<file path="src/rtl/camera_msg_gen.sv">
// ---------------------------------------------------------------------------
// camera_msg_gen
//
// On-chip camera emulator. Produces frame-timed pixel messages for the
// PC->FPGA pixel path and writes them into the bus-side message FIFO under
// almost-full flow control.
//
// Message word layout:
//   bit0 = 0 (pixel message), bit1 = 0, bit4 = LVAL, bit5 = FVAL,
//   bits[19:8] = DN, all other bits 0.
//
// Ports:
//   bus_clk      in   sole clock
//   reset_n      in   synchronous active-low reset
//   start        in   one-cycle run request, ignored while busy
//   stop         in   level, sampled at the last pixel word of a frame
//   n_frame_req  in   frames per run (0 = free-run until stop)
//   msg_full     in   FIFO almost-full
//   msg_valid    out  FIFO write enable
//   msg          out  message word
//   busy         out  high from accepted start until back in IDLE
//   frame_done   out  pulse with the last pixel word of each frame
//   n_frame      out  frames completed in the current run
//
// Optional feature macro: CAMERA_GEN_LFSR_EN
//   defined   -> DN on LVAL words comes from a 12-bit Fibonacci LFSR
//                (x^12+x^11+x^10+x^4+1), seeded to 12'hACE on start and
//                advanced only on issued LVAL words.
//   undefined -> DN is the ramp (n_frame + row + col) mod 4096.
// ---------------------------------------------------------------------------
module camera_msg_gen #(
  parameter int XB_SIZE      = 32,
  parameter int N_COL        = 2048,
  parameter int N_ROW        = 2064,
  parameter int N_INTERLINE  = 8,
  parameter int N_INTERFRAME = 16,
  parameter int N_FRAME_SIZE = 20
) (
  input  logic                    bus_clk,
  input  logic                    reset_n,
  input  logic                    start,
  input  logic                    stop,
  input  logic [N_FRAME_SIZE-1:0] n_frame_req,
  input  logic                    msg_full,
  output logic                    msg_valid,
  output logic [XB_SIZE-1:0]      msg,
  output logic                    busy,
  output logic                    frame_done,
  output logic [N_FRAME_SIZE-1:0] n_frame
);

  typedef enum logic [2:0] {
    ST_IDLE,
    ST_INTERFRAME,
    ST_INTRALINE,
    ST_INTERLINE,
    ST_TRAIL
  } state_t;

  localparam int GAP_MAX = (N_INTERFRAME > N_INTERLINE) ? N_INTERFRAME : N_INTERLINE;
  localparam int CW      = (GAP_MAX > 1) ? $clog2(GAP_MAX) : 1;

  localparam logic [CW-1:0] IF_LAST  = CW'(N_INTERFRAME - 1);
  localparam logic [CW-1:0] IL_LAST  = CW'(N_INTERLINE - 1);
  localparam logic [11:0]   COL_LAST = 12'(N_COL - 1);
  localparam logic [11:0]   ROW_LAST = 12'(N_ROW - 1);

  // Registered state
  state_t                  r_state;
  logic [CW-1:0]           r_cnt;
  logic [11:0]             r_row;
  logic [11:0]             r_col;
  logic [N_FRAME_SIZE-1:0] r_nframe;
  logic [N_FRAME_SIZE-1:0] r_req;
  logic                    r_msg_valid;
  logic [XB_SIZE-1:0]      r_msg;
  logic                    r_frame_done;

  // Effective current values: an accepted start is folded in here so that the
  // first INTERFRAME word can be issued on the very edge that accepts start.
  state_t                  w_state;
  logic [CW-1:0]           w_cnt;
  logic [11:0]             w_row;
  logic [11:0]             w_col;
  logic [N_FRAME_SIZE-1:0] w_nframe;
  logic [N_FRAME_SIZE-1:0] w_req;
  logic [N_FRAME_SIZE-1:0] w_nframe_inc;
  logic                    w_issue;

  // Next values
  state_t                  w_state_next;
  logic [CW-1:0]           w_cnt_next;
  logic [11:0]             w_row_next;
  logic [11:0]             w_col_next;
  logic [N_FRAME_SIZE-1:0] w_nframe_next;
  logic                    w_valid_next;
  logic [XB_SIZE-1:0]      w_msg_next;
  logic                    w_frame_done_next;

  logic                    w_fval;
  logic                    w_lval;
  logic [11:0]             w_dn;

`ifdef CAMERA_GEN_LFSR_EN
  logic [11:0] r_lfsr;
  logic [11:0] w_lfsr;
  logic [11:0] w_lfsr_next;
`endif

  always_comb begin
    w_state  = r_state;
    w_cnt    = r_cnt;
    w_row    = r_row;
    w_col    = r_col;
    w_nframe = r_nframe;
    w_req    = r_req;
`ifdef CAMERA_GEN_LFSR_EN
    w_lfsr   = r_lfsr;
`endif
    if (r_state == ST_IDLE && start) begin
      w_state  = ST_INTERFRAME;
      w_cnt    = '0;
      w_row    = '0;
      w_col    = '0;
      w_nframe = '0;
      w_req    = n_frame_req;
`ifdef CAMERA_GEN_LFSR_EN
      w_lfsr   = 12'hACE;
`endif
    end
  end

  assign w_issue      = (w_state != ST_IDLE) && !msg_full;
  assign w_nframe_inc = w_nframe + N_FRAME_SIZE'(1);

  always_comb begin
    w_state_next      = w_state;
    w_cnt_next        = w_cnt;
    w_row_next        = w_row;
    w_col_next        = w_col;
    w_nframe_next     = w_nframe;
    w_valid_next      = 1'b0;
    w_msg_next        = r_msg;
    w_frame_done_next = 1'b0;
    w_fval            = 1'b0;
    w_lval            = 1'b0;
    w_dn              = '0;
`ifdef CAMERA_GEN_LFSR_EN
    w_lfsr_next       = w_lfsr;
`endif

    if (w_issue) begin
      w_valid_next = 1'b1;
      case (w_state)
        ST_INTERFRAME: begin
          if (w_cnt == IF_LAST) begin
            w_cnt_next   = '0;
            w_row_next   = '0;
            w_col_next   = '0;
            w_state_next = ST_INTRALINE;
          end else begin
            w_cnt_next = w_cnt + CW'(1);
          end
        end
        ST_INTRALINE: begin
          w_fval = 1'b1;
          w_lval = 1'b1;
`ifdef CAMERA_GEN_LFSR_EN
          w_dn        = w_lfsr;
          w_lfsr_next = {w_lfsr[10:0], w_lfsr[11] ^ w_lfsr[10] ^ w_lfsr[9] ^ w_lfsr[3]};
`else
          w_dn = 12'(w_nframe) + w_row + w_col;
`endif
          if (w_col == COL_LAST) begin
            w_col_next = '0;
            if (w_row != ROW_LAST) begin
              w_row_next   = w_row + 12'd1;
              w_cnt_next   = '0;
              w_state_next = ST_INTERLINE;
            end else begin
              w_frame_done_next = 1'b1;
              w_nframe_next     = w_nframe_inc;
              w_cnt_next        = '0;
              // A zero request means free-run; only stop can end it.
              if (((w_req != '0) && (w_nframe_inc == w_req)) || stop)
                w_state_next = ST_TRAIL;
              else
                w_state_next = ST_INTERFRAME;
            end
          end else begin
            w_col_next = w_col + 12'd1;
          end
        end
        ST_INTERLINE: begin
          w_fval = 1'b1;
          if (w_cnt == IL_LAST) begin
            w_cnt_next   = '0;
            w_col_next   = '0;
            w_state_next = ST_INTRALINE;
          end else begin
            w_cnt_next = w_cnt + CW'(1);
          end
        end
        ST_TRAIL: begin
          if (w_cnt == IF_LAST) begin
            w_cnt_next   = '0;
            w_state_next = ST_IDLE;
          end else begin
            w_cnt_next = w_cnt + CW'(1);
          end
        end
        default: begin
          w_valid_next = 1'b0;
        end
      endcase

      w_msg_next       = '0;
      w_msg_next[4]    = w_lval;
      w_msg_next[5]    = w_fval;
      w_msg_next[19:8] = w_dn;
    end
  end

  always_ff @(posedge bus_clk) begin
    if (!reset_n) begin
      r_state      <= ST_IDLE;
      r_cnt        <= '0;
      r_row        <= '0;
      r_col        <= '0;
      r_nframe     <= '0;
      r_req        <= '0;
      r_msg_valid  <= 1'b0;
      r_msg        <= '0;
      r_frame_done <= 1'b0;
`ifdef CAMERA_GEN_LFSR_EN
      r_lfsr       <= 12'hACE;
`endif
    end else begin
      r_state      <= w_state_next;
      r_cnt        <= w_cnt_next;
      r_row        <= w_row_next;
      r_col        <= w_col_next;
      r_nframe     <= w_nframe_next;
      r_req        <= w_req;
      r_msg_valid  <= w_valid_next;
      r_msg        <= w_msg_next;
      r_frame_done <= w_frame_done_next;
`ifdef CAMERA_GEN_LFSR_EN
      r_lfsr       <= w_lfsr_next;
`endif
    end
  end

  assign msg_valid  = r_msg_valid;
  assign msg        = r_msg;
  assign busy       = (r_state != ST_IDLE);
  assign frame_done = r_frame_done;
  assign n_frame    = r_nframe;

endmodule

</file>
<file path="config.mk">
export PLATFORM = asap7
export DESIGN_NAME = camera_msg_gen
export DESIGN_NICKNAME = d
export VERILOG_FILES = /design/src/rtl/camera_msg_gen.sv
export SDC_FILE = /design/constraint.sdc
export NUM_CORES = 1
export LEC_CHECK = 0
export ABC_AREA = 1
export BUFFER_PORTS_ARGS = -buffer_cell BUFx2_ASAP7_75t_R
export CORE_MARGIN = 1.2
export CORE_UTILIZATION = 40
export CORNER = TC
export CTS_CLUSTER_SIZE = 8
export DETAILED_ROUTE_END_ITERATION = 7
export PLACE_DENSITY = 0.61
export SYNTH_ARGS = -nofsm -noshare
export SYNTH_HDL_FRONTEND = slang
export SYNTH_SLANG_ARGS = --single-unit
</file>
<file path="constraint.sdc">
# times in ps, capacitances in fF
create_clock -name bus_clk -period 720 [get_ports bus_clk]
set_clock_uncertainty 10 [all_clocks]
set_input_delay 36 -clock bus_clk [delete_from_list [all_inputs] [get_ports bus_clk]]
set_output_delay 36 -clock bus_clk [all_outputs]
set_load 10 [all_outputs]
</file>
* Word-level counts from Yosys, hierarchy flattened *
Index checks and enable logic that the tools add are counted.

cells by class
  add/subtract/negate cells = 6
  equality and inequality tests = 9
  reduce and logical (&&, ||, !) cells = 14
  mux-type cells = 38

operators with widths
  cell                                                               number
  12-bit 2-to-1 mux                                                  11
  20-bit 2-to-1 mux                                                  6
  12-bit case mux with 3 select lines                                1
  12-bit by 1-bit adder with 12-bit output, second input constant    2
  12-bit adder                                                       2
  3-bit 2-to-1 mux                                                   8
  12-bit case mux with 2 select lines                                1
  20-bit by 1-bit adder with 20-bit output, second input constant    1
  20-bit == test                                                     1
  4-bit 2-to-1 mux                                                   5
  20-bit nonzero test                                                1
  12-bit by 11-bit == test with 1-bit output, second input constant  1
  12-bit != test, second input constant                              1
  3-bit case mux with 4 select lines                                 1
  4-bit case mux with 3 select lines                                 1
  3-bit by 2-bit == test with 1-bit output, second input constant    2
  3-bit nonzero test                                                 2
  4-bit by 1-bit adder with 4-bit output, second input constant      1
  4-bit by 3-bit == test with 1-bit output, second input constant    1
  4-bit == test, second input constant                               1
  1-bit 2-to-1 mux                                                   4
  4-bit AND reduction                                                1
  2-bit OR reduction                                                 2
  4-bit OR reduction                                                 1
  other kinds (7)                                                    9

storage, ports and cells
  logic and storage cells = 76
  register bits = 87
  input bits = 25
  output and inout bits = 55

* Longest topological paths before layout *
Gate-level depths: netlist of the first run.

  word-level depth = 12
  depth in mapped cells = 21
  depth with buffers taken out = 18

* Worst setup path after synthesis of the first run *
No wires, ideal clock.

  kind = register to register
  from = register r_state[2]
  to = register r_msg[16] (netlist: msg[16])
  buffers on the path = 2
  data required time = 692.2 ps
  cell stages (with the launch flop) = 18
  data arrival time = 527.0 ps
  setup time = 17.8 ps
  slack = 165.1 ps
  clock period less this slack = 554.9 ps
  path through = DFFHQNx1 -> NAND3x2 -> NOR2x2 -> BUFx3 -> BUFx3 -> NOR2x1 -> AO21x1 -> XOR2x2 -> NAND2x1 -> FAx1 -> FAx1 -> AOI21x1 -> OAI21x1 -> OAI21x1 -> NAND2x1 -> AND2x2 -> OA21x2 -> OA21x2

between the ends
  word-level cells in the longest chain between the ends = 6
  elaborated cells between the ends (all ways) = 12
  classes of those cells = add/sub (2); eq/ne (1); mux (5); reduce/logical (4)

RTL lines
  element                                                 RTL line  RTL
  from (decl)                                             69        state_t r_state;
  from (signal assigned)                                  239       r_state <= w_state_next;
  3-bit logical NOT                                       120       if (r_state == ST_IDLE && start) begin
  1-bit logical AND                                       120
  20-bit 2-to-1 mux or 12-bit 2-to-1 mux (tied branches)  120
  12-bit adder (2 in series)                              172       w_dn = 12'(w_nframe) + w_row + w_col;
  12-bit 2-to-1 mux                                       154       case (w_state)
  to (signal assigned)                                    246       r_msg <= w_msg_next;
  to (decl)                                               76        logic [XB_SIZE-1:0] r_msg;

Parallel ways exist; a longest one is shown, timed or not.
A chain may end at the register's enable or synchronous reset.

* Worst setup path after layout of the first run *
  from = register r_state[2]
  to = register r_nframe[17] (netlist: n_frame[17])

between the ends
  word-level cells in the longest chain between the ends = 8
  elaborated cells between the ends (all ways) = 16
  classes of those cells = add/sub (1); eq/ne (3); mux (8); reduce/logical (4)

RTL lines
  element                                                                     RTL line  RTL
  3-bit logical NOT                                                           120
  1-bit logical AND                                                           120
  20-bit 2-to-1 mux or 12-bit 2-to-1 mux (tied branches)                      120
  20-bit by 1-bit adder with 20-bit output or 12-bit != test (tied branches)  134, 176
  20-bit 2-to-1 mux                                                           176       if (w_row != ROW_LAST) begin
  20-bit 2-to-1 mux                                                           174       if (w_col == COL_LAST) begin
  20-bit 2-to-1 mux                                                           154
  20-bit 2-to-1 mux (*)                                                       152       if (w_issue) begin
  to (signal assigned)                                                        243       r_nframe <= w_nframe_next;
  to (decl)                                                                   73        logic [N_FRAME_SIZE-1:0] r_nframe;

Mark *: on every way between the ends. The rest lies on a longest branch, timed or not.

==> results of run 1 <==
==> state kept, by name (all words and copies together) (netlist names) <==
register / count
msg_valid: 1
r_req: 20
r_cnt: 4
frame_done: 1
r_row: 12
r_state: 3
n_frame: 20
r_col: 12
msg: 14
==> cells in the final DEF (no fill, tap or decap), types with 7 or more instances in the layout <==
master / instances
AND2x2: 45
AND3x1: 32
AND4x1: 7
AO21x1: 63
AOI21x1: 52
BUFx2: 69
BUFx4: 9
DFFHQNx1: 87
INVx1: 160
NAND2x1: 91
NAND2x2: 13
NAND3x1: 18
NOR2x1: 120
OA211x2: 17
OA21x2: 32
OAI21x1: 53
OR3x1: 17
TIELOx1: 18
XNOR2x2: 7
XOR2x1: 8
XOR2x2: 35
==> worst reg2reg max path, stage by stage, from the launching register on <==
cell,delay (ps)
DFFHQNx1,86
NAND2x2,23
NOR2x2,28
NAND2x2,45
BUFx3,66
NAND2x1,60
AND4x1,42
AND2x2,23
AND4x2,66
INVx3,53
AO21x1,34
OA211x2,34
==> path summary, 6_finish.rpt <==
check / slack (ps) / from / end / cells after the start
worst min-delay path: 2 / n_frame_req[6] / r_req[6] / 3
worst max-delay path: 145 / r_state[2] / n_frame[17] / 11
worst max register to register: 145 / r_state[2] / n_frame[17] / 11
worst min register to register: 58 / r_req[19] / r_req[19] / 3
==> power breakdown <==
group	internal (mW)	switching, mW
registers	0.156	0.00577
logic	0.0623	0.126
clock network	0.0825	0.0533
total	0.301	0.185
==> cell type report <==
class                   count  area share, %
repair buffers             74          4.718
tie cells                  18         0.6775
well taps                 120          3.011
flip-flops and latches     87          21.83
clock buffers              16          2.509
inverters                 167          6.399
multi-input cells         658          60.85
==> cell families after synthesis <==
| logic type | after synthesis | share of synthesized area, % |
|---|---|---|
| compound gates | 235 | 23.58 |
| xor+xnor | 52 | 7.865 |
| fa+ha+maj | 3 | 0.5000 |
| buf+inv | 216 | 10.91 |
| flops | 87 | 23.51 |
| other cells | 1 | 0.04054 |
| simple gates | 368 | 33.59 |
==> metal layers <==
metal	up-vias	GRT usage, %	wire length [um]
M2	4315	20.20	1030
M1	3121	-	-
M4	49	2.039	228
M7	-	0	0
M6	0	0	0
M5	0	1.962	55
M3	416	15.82	1124
==> what timing repair did <==
item / in CTS / in global routing
endpoints found under the hold margin: 6 / 2
hold buffers: 5 / 2
setup buffers: 0 / 0
==> per-stage QoR <==
| step | util [%] | power [mW] | instance area (sq um) |
|---|---|---|---|
| global placement | 42.55 | 0.3556 | 112.8 |
| floorplan | - | 0.3408 | 108.6 |
| detailed placement | 42.55 | 0.3557 | 112.8 |
| global route | 43.84 | 0.5017 | 116.2 |
| CTS | 43.78 | 0.4876 | 116.1 |
| finish | 43.84 | 0.4862 | 116.2 |
==> results.tsv, run 1 <==
metric	value	unit
number of buffer and inverter stages on the critical path	2	
CTS clk-pin slew, worst paths	28	ps
required time reported for the critical path endpoint	772	ps
Via Count	7901	
Max Freq	1738	MHz
leakage component of the power	106.0	nW
max-slew violation count	0	
number of storage elements in the synthesis netlist	87	
post-detail-place hpwl	1.899	mm
TritonCTS clock tree	built	
buffers from clock root to sink, at most	2	
fraction of final layout cells with drive strength greater than 1	25.98	%
ratio of routed vias to standard cells	6.931	
detailed-routing iteration count for the pre-antenna-repair pass	4	
die width	18.82	um
unrepaired setup endpoints after global routing	no	
Critical Path Slowest Stage Cell	DFFHQNx1	
Setup Crit Path Kind	reg -> reg	
placed cell count	1117	
die footprint	354.3	sq um
Placement Rows	60	
number of distinct standard cells referenced by the synthesized netlist	47	
number of max-cap violations	0	
CTS Root Cell	BUFx4	
portion of synthesized cell area occupied by the leading cell type	23.51	%
number of global-route vias before repair	7041	
Layout Area Growth over Synthesis	7.703	%
port buffer count	61	
setup_tns	0	ps
CP peak stage delay	86	ps
height of the chip	18.82	um
mean post-synth cell area	0.1122	sq um
number of cells produced by synthesis	962	
count of clock tree sinks	87	
Clock Latency Late Sink	69	ps
post_cts resized	0	
Final period util	79.92	%
Syn. warnings	1	
DRC violation count after routing	0	
area taken by multi-input logic gates	70.71	sq um
largest net degree at the start of global routing	60	
Async S/R FF share, synth	0	%
global-route wire length before repair	3.742	mm
remaining global-route overflow	0	
number of failing setup endpoints in the final timing report	0	
final worst hold slack	2.495	ps
CORE AREA	265.1	sq um
GRT Resource Usage Total	8.223	%
flip-flop cell with the highest count after synthesis	DFFHQNx1	
top area cells in the synthesized netlist	DFFHQNx1 24%, NOR2x1 9.7%, NAND2x1 7.4%	
library cell with the highest instance count after synthesis	INVx1	
sequential cell area	25.37	sq um
post-synth top area cell	DFFHQNx1	
cell seen most often among critical-path stages	NAND2x2	
worst path arrival time	627	ps
routability cong.	0.5754	
startpoint kind of the worst setup timing path	flip-flop	
type of the most critical hold path	in -> reg	
power density of the placed cells	4184	nW/um^2
Layout Cells excl Fill	1140	
maximum VDD drop	1.434	mV
critical path endpoint category	flip-flop	
fill cell instance count of the final layout	1487	
area of the mapped netlist	107.9	sq um
Slew HR	28.67	%
cell-by-cell listing of the critical path	NAND2x2, NOR2x2, NAND2x2, BUFx3, NAND2x1, AND4x1, AND2x2, AND4x2, INVx3, AO21x1, OA211x2	
share of the yosys chip area belonging to registers	23.51	%
Post-synth top cells	160 x INVx1, 120 x NOR2x1, 91 x NAND2x1	
minimum setup slack after placement	143.8	ps
Final Hold Fails	0	
final critical-path required period	575.5	ps
number of violations reported at the end of detailed-routing iteration 0	118	
family of cells with the greatest summed delay on the critical path	simple AND/OR/NAND/NOR gates	
worst slew pin tran	228.2	ps
number of H-tree levels	3	
top fanout value on the critical path	25	
number of buffers added by the clock tree synthesis step	9	
initial core utilization	40.70	%
Final ANT Viol Nets	0	
routed wire length	2.438	mm
diode count	0	
status	finished, final reports clean	
average wire per cell in the routed design	2.139	um
Final nets	1042	
worst path setup slack after routing	144.6	ps
count of boundary I/O pins	80	
(Power assumes the default switching activity.)
==> run 2, diff against run 1 <==
==> constraint.sdc (replaced) <==
# times in ps, capacitances in fF
create_clock -name bus_clk -period 560 [get_ports bus_clk]
set_clock_uncertainty 10 [all_clocks]
set_input_delay 28 -clock bus_clk [delete_from_list [all_inputs] [get_ports bus_clk]]
set_output_delay 28 -clock bus_clk [all_outputs]
set_load 10 [all_outputs]
==> run 2 against run 1 <==
Worst hold slack improved by 1.3 ps. Clock power is 3% lower. Maximum frequency up 9.3%. Wire length rose by 0.94%. Sequential cell count is the same.
==> results.tsv, run 2 (synthesized netlist as in run 1, its figures left out) <==
metric	value	unit
max-slew violation count	0	
Net Sw Frac	41.44	%
Final ANT Viol Nets	0	
final core occ	44.33	%
combinational fraction of design power	42.7	%
cell-by-cell listing of the critical path	NAND2x2, NOR2x2, NAND2x2, BUFx4f, NAND2x2, AOI21x1, OR2x2, FAx1, FAx1, AOI21x1, OAI21x1, OAI21x1, NAND2x1, AOI21x1, AOI21x1, OAI21x1, AOI21x1	
status	finished, final reports clean	
largest net degree at the start of global routing	59	
setup_tns	0	ps
Cells on Worst Hold Path	5	
routed wire length	2.461	mm
worst path arrival time	569	ps
number of failing setup endpoints in the final timing report	0	
number of global-route vias before repair	7182	
power density of the placed cells	5027	nW/um^2
remaining global-route overflow	0	
commonest cells after routing, fill and taps aside	160 x INVx1, 120 x NOR2x1, 91 x NAND2x1	
depth of the worst register-to-register path	17	
share of total power in sequential cells	35.0	%
total net switching power	0.2448	mW
count of boundary I/O pins	80	
maximum VDD drop	1.939	mV
count of clock tree sinks	87	
Final Hold Fails	0	
startpoint of the tightest hold check path	n_frame_req[17]	
TritonCTS clock tree	built	
initial core utilization	40.70	%
type of the most critical hold path	in -> reg	
Final period util	93.99	%
worst slew pin tran	241.5	ps
startpoint kind of the worst setup timing path	flip-flop	
fraction of final layout cells with drive strength greater than 1	27.89	%
CORE AREA	265.1	sq um
die footprint	354.3	sq um
number of max-cap violations	0	
unrepaired setup endpoints after global routing	no	
critical path endpoint category	flip-flop	
global-route wire length before repair	3.811	mm
Via Count	7977	
cell seen most often among critical-path stages	AOI21x1	
ratio of routed vias to standard cells	6.835	
endpoint of the lowest-slack register-to-register path	msg[18]	
Setup Crit Path Kind	reg -> reg	
reg2reg setup slack	34	ps
number of H-tree levels	3	
post-CTS setup buffer count	0	
Endpoint, Worst Hold	r_req[17]	
top fanout value on the critical path	15	
detailed-routing iteration count for the pre-antenna-repair pass	4	
leakage component of the power	107.5	nW
Placement Rows	60	
beginning of the critical path	r_state[1]	
launch instance of the worst register-to-register path	r_state[1]	
Slew HR	24.53	%
DRC violation count after routing	0	
Max Freq	1900	MHz
post-detail-place hpwl	1.935	mm
buffers from clock root to sink, at most	2	
internal power summed over all cells	0.3458	mW
number of buffers added by the clock tree synthesis step	9	
CTS Root Cell	BUFx4	
leading cell type in the layout, fill and taps excluded	INVx1	
average wire per cell in the routed design	2.109	um
Critical Path Slowest Stage Cell	DFFHQNx1	
required time reported for the critical path endpoint	602	ps
routability cong.	0.5903	
final critical-path required period	526.3	ps
port buffer count	61	
CTS clk-pin slew, worst paths	31	ps
height of the chip	18.82	um
GRT Resource Usage Total	8.343	%
relative contribution of the clock network to total power	22.3	%
diode count	0	
Layout Area Growth over Synthesis	8.919	%
Clock Latency Late Sink	68	ps
number of violations reported at the end of detailed-routing iteration 0	79	
CP peak stage delay	77	ps
Final nets	1069	
die width	18.82	um
-- run 2: routing by layer --
metal  track usage, %  up-vias  routed length [um]
M7                  0        -                   0
M6                  0        0                   0
M5              2.196        0                  64
M4              1.758       56                 212
M3              15.63      399                1113
M2              21.09     4346                1070
M1                  -     3176                   -
-- run 2: layout make-up --
cell class / count / area [sq um]
clock inverter: 5 / 0.4374
clock buffer: 11 / 1.560
timing repair buffer: 101 / 7.713
tie: 18 / 0.7873
sequential: 87 / 25.37
fill: 1444 / 147.6
tap: 120 / 3.499
inverter: 167 / 7.436
multi-input combinational: 658 / 70.71
-- run 2: stage by stage --
step | power, mW | area (sq um) | instances | hold WS, ps | worst slack (ps)
after detailed placement | 0.4638 | 113.9 | 1129 | 53.83 | 29.18
after global routing | 0.6107 | 117.5 | 1167 | 2.443 | 6.290
after CTS | 0.5919 | 117.4 | 1166 | 0.8564 | 25.18
after floorplan | 0.4382 | 108.6 | 979 | 30.65 | 5.119
final | 0.5907 | 117.5 | 1167 | 3.836 | 33.67
after global placement | 0.4633 | 113.9 | 1129 | 53.38 | 37.86
-- run 2: worst max-delay path by stage --
stage	slack [ps]	to
finish	34	msg[18]
global route	6	msg[18]
CTS	25	msg[18]
detailed placement	29	msg[16]
global placement	38	msg[16]
floorplan	5	msg[16]
-- run 2: power groups by stage --
stage	Combinational [mW]	Sequential [mW]	Clock, mW
detailed placement	0.249	0.215	0
finish	0.252	0.207	0.132
global route	0.264	0.207	0.139
global placement	0.248	0.215	0
CTS	0.252	0.207	0.133
floorplan	0.224	0.214	0
-- run 2: timing repair --
item,CTS,global route
hold buffers,21,1
setup endpoints to repair,0,1
endpoints found under the hold margin,19,1
gates resized for setup,0,1
-- run 2: critical path, delay by kind of cell, from the launching register on --
kind | cells | cell delay [ps]
simple gates | 6 | 144
buf+inv | 1 | 45
compound gates | 8 | 144
flops | 1 | 77
fa+ha+maj | 2 | 82
==> run 3, diff against run 2 <==
--- a/config.mk
+++ b/config.mk
@@ -5,14 +5,14 @@
 export SDC_FILE = /design/constraint.sdc
 export NUM_CORES = 1
 export LEC_CHECK = 0
-export ABC_AREA = 1
 export BUFFER_PORTS_ARGS = -buffer_cell BUFx2_ASAP7_75t_R
 export CORE_MARGIN = 1.2
 export CORE_UTILIZATION = 40
 export CORNER = TC
 export CTS_CLUSTER_SIZE = 8
 export DETAILED_ROUTE_END_ITERATION = 7
-export PLACE_DENSITY = 0.61
+export PLACE_DENSITY = 0.62
 export SYNTH_ARGS = -nofsm -noshare
 export SYNTH_HDL_FRONTEND = slang
 export SYNTH_SLANG_ARGS = --single-unit
+export TNS_END_PERCENT = 30
==> constraint.sdc (replaced) <==
# times in ps, capacitances in fF
create_clock -name bus_clk -period 590 [get_ports bus_clk]
set_clock_uncertainty 10 [all_clocks]
set_input_delay 29.5 -clock bus_clk [delete_from_list [all_inputs] [get_ports bus_clk]]
set_output_delay 29.5 -clock bus_clk [all_outputs]
set_load 10 [all_outputs]
==> run 3 against run 2 <==
Total power down 30%. Sequential cell count did not move. Via count shrank 11%. Sequential share of layout area grew 3.0 points. Area after synthesis down 12%. Critical endpoint is now msg[19]. Maximum frequency decreased by 1.1%.
==> results.tsv, run 3 <==
metric	value	unit
number of cells produced by synthesis	803	
average wire per cell in the routed design	2.222	um
Max Freq	1878	MHz
Final Hold Fails	0	
count of boundary I/O pins	80	
remaining global-route overflow	0	
CTS Root Cell	BUFx4	
final worst hold slack	2.003	ps
ratio of routed vias to standard cells	7.316	
status	finished, final reports clean	
CTS clk-pin slew, worst paths	28	ps
area taken by multi-input logic gates	61.69	sq um
final non-filler cell area	103.3	sq um
required time reported for the critical path endpoint	644	ps
Syn. warnings	1	
Slew HR	48.86	%
library cell with the highest instance count after synthesis	DFFHQNx1	
die footprint	318.4	sq um
post_cts resized	0	
Async S/R FF share, synth	0	%
top fanout value on the critical path	22	
Final period util	90.24	%
post-detail-place hpwl	1.595	mm
commonest cells after routing, fill and taps aside	87 x DFFHQNx1, 85 x BUFx2, 76 x INVx1	
Final nets	886	
share of the yosys chip area belonging to registers	26.59	%
die width	17.84	um
GRT Resource Usage Total	8.103	%
number of buffers added by the clock tree synthesis step	9	
flip-flop cell with the highest count after synthesis	DFFHQNx1	
height of the chip	17.84	um
routed wire length	2.166	mm
port buffer count	61	
top area cells in the synthesized netlist	DFFHQNx1 27%, XNOR2x2 9.6%, NOR2x1 5.8%	
routability cong.	0.5635	
fill cell instance count of the final layout	1267	
fraction of final layout cells with drive strength greater than 1	40.32	%
largest net degree at the start of global routing	66	
Clock Latency Late Sink	68	ps
M3 wire length	1.002	mm
unrepaired setup endpoints after global routing	no	
CORE AREA	232.7	sq um
portion of synthesized cell area occupied by the leading cell type	26.59	%
M2 Wirelength	955	um
area of the mapped netlist	95.41	sq um
leading cell type in the layout, fill and taps excluded	DFFHQNx1	
mean post-synth cell area	0.1188	sq um
dpl cell area	99.76	sq um
max-slew violation count	0	
detailed-routing iteration count for the pre-antenna-repair pass	4	
reg2reg setup slack	58	ps
Post-synth top cells	87 x DFFHQNx1, 76 x INVx1, 63 x BUFx2, 63 x NOR2x1, 57 x XNOR2x2	
Via Count	7133	
number of storage elements in the synthesis netlist	87	
worst slew pin tran	163.6	ps
worst path setup slack after routing	57.60	ps
worst path arrival time	587	ps
Layout Area Growth over Synthesis	8.282	%
leakage component of the power	99.00	nW
detailed-routed wire length on M4	143	um
number of distinct standard cells referenced by the synthesized netlist	37	
number of violations reported at the end of detailed-routing iteration 0	173	
maximum VDD drop	1.049	mV
Setup Crit Path Kind	reg -> reg	
type of the most critical hold path	in -> reg	
critical path endpoint category	flip-flop	
Placement Rows	56	
final critical-path required period	532.4	ps
count of clock tree sinks	87	
initial core utilization	41.00	%
power density of the placed cells	4003	nW/um^2
post-synth top area cell	DFFHQNx1	
global-route wire length before repair	3.334	mm
TritonCTS clock tree	built	
DRC violation count after routing	0	
minimum setup slack after placement	64.35	ps
Final ANT Viol Nets	0	
startpoint kind of the worst setup timing path	flip-flop	
number of global-route vias before repair	6425	
number of failing setup endpoints in the final timing report	0	
number of H-tree levels	3	
diode count	0	
sequential cell area	25.37	sq um
buffers from clock root to sink, at most	2	
number of max-cap violations	0	
==> run 3: changes by cell type after synthesis, sizes merged, moves of 28 or more <==
cell	change
XNOR2	+50
NOR2	-63
NAND2	-69
AOI21	-45
INV	-91
OR2	+28
OAI21	-38
XOR2	-31
==> run 3: final timing paths <==
check / startpoint / endpoint / depth (start not counted)
hold reg to reg: msg[17] / msg[17] / 2
hold / removal: n_frame_req[8] / r_req[8] / 3
setup reg to reg: r_state[1] / msg[19] / 12
setup / recovery: r_state[1] / msg[19] / 12
==> run 3: power by group <==
part / switching, mW / total [mW] / internal [mW]
clock network: 0.0637 / 0.115 / 0.0516
registers: 0.00509 / 0.187 / 0.182
logic: 0.0666 / 0.112 / 0.0449
total: 0.135 / 0.414 / 0.278
==> run 3: repair_timing <==
| action | in CTS | in global routing |
|---|---|---|
| setup buffers | 0 | 0 |
| endpoints found under the hold margin | 18 | 1 |
| hold buffers | 23 | 1 |
| endpoints found under the setup margin | 0 | 0 |
==> run 3: area by class of cell <==
type / instances / area share [%]
Multi-Input combinational cell: 572 / 59.71
Sequential cell: 87 / 24.56
Tap cell: 112 / 3.161
Inverter: 76 / 3.218
Clock buffer: 12 / 1.482
Tie cell: 18 / 0.7621
Timing Repair Buffer: 95 / 6.844
Clock inverter: 3 / 0.2681
==> run 3: layer usage <==
layer / vias to the layer above / part of all wire, % / track usage, %
M3: 321 / 46 / 15.30
M5: 0 / 3.0 / 2.386
M7: - / 0 / 0
M6: 0 / 0 / 0
M2: 3915 / 44 / 20.37
M4: 64 / 6.6 / 1.529
M1: 2833 / - / -
==> run 3: per-stage QoR <==
step,TNS (ps),utilization (%),power [mW],cells
floorplan,-0.3665,-,0.2999,820
global placement,0,42.87,0.3028,936
detailed placement,0,42.87,0.3025,936
CTS,0,44.37,0.4148,974
global route,0,44.40,0.4257,975
finish,0,44.40,0.4135,975
==> run 3: kinds of logic after synthesis <==
kind of cell / share of synthesized area, %
flops: 26.59
buf+inv: 8.726
other cells: 0.04584
simple gates: 29.23
xor+xnor: 11.97
fa+ha+maj: 1.941
compound gates: 21.50
==> run 3: critical path: stages, from the launching register on <==
cell and delay, ps:
DFFHQNx1 71, AND4x2 56, BUFx3 46, OR2x2 30
FAx1 43, OA33x2 44, AOI22x1 12, AO21x1 32
OR4x1 36, OA211x2 42, OA33x2 42, OA211x2 33
OR3x1 27
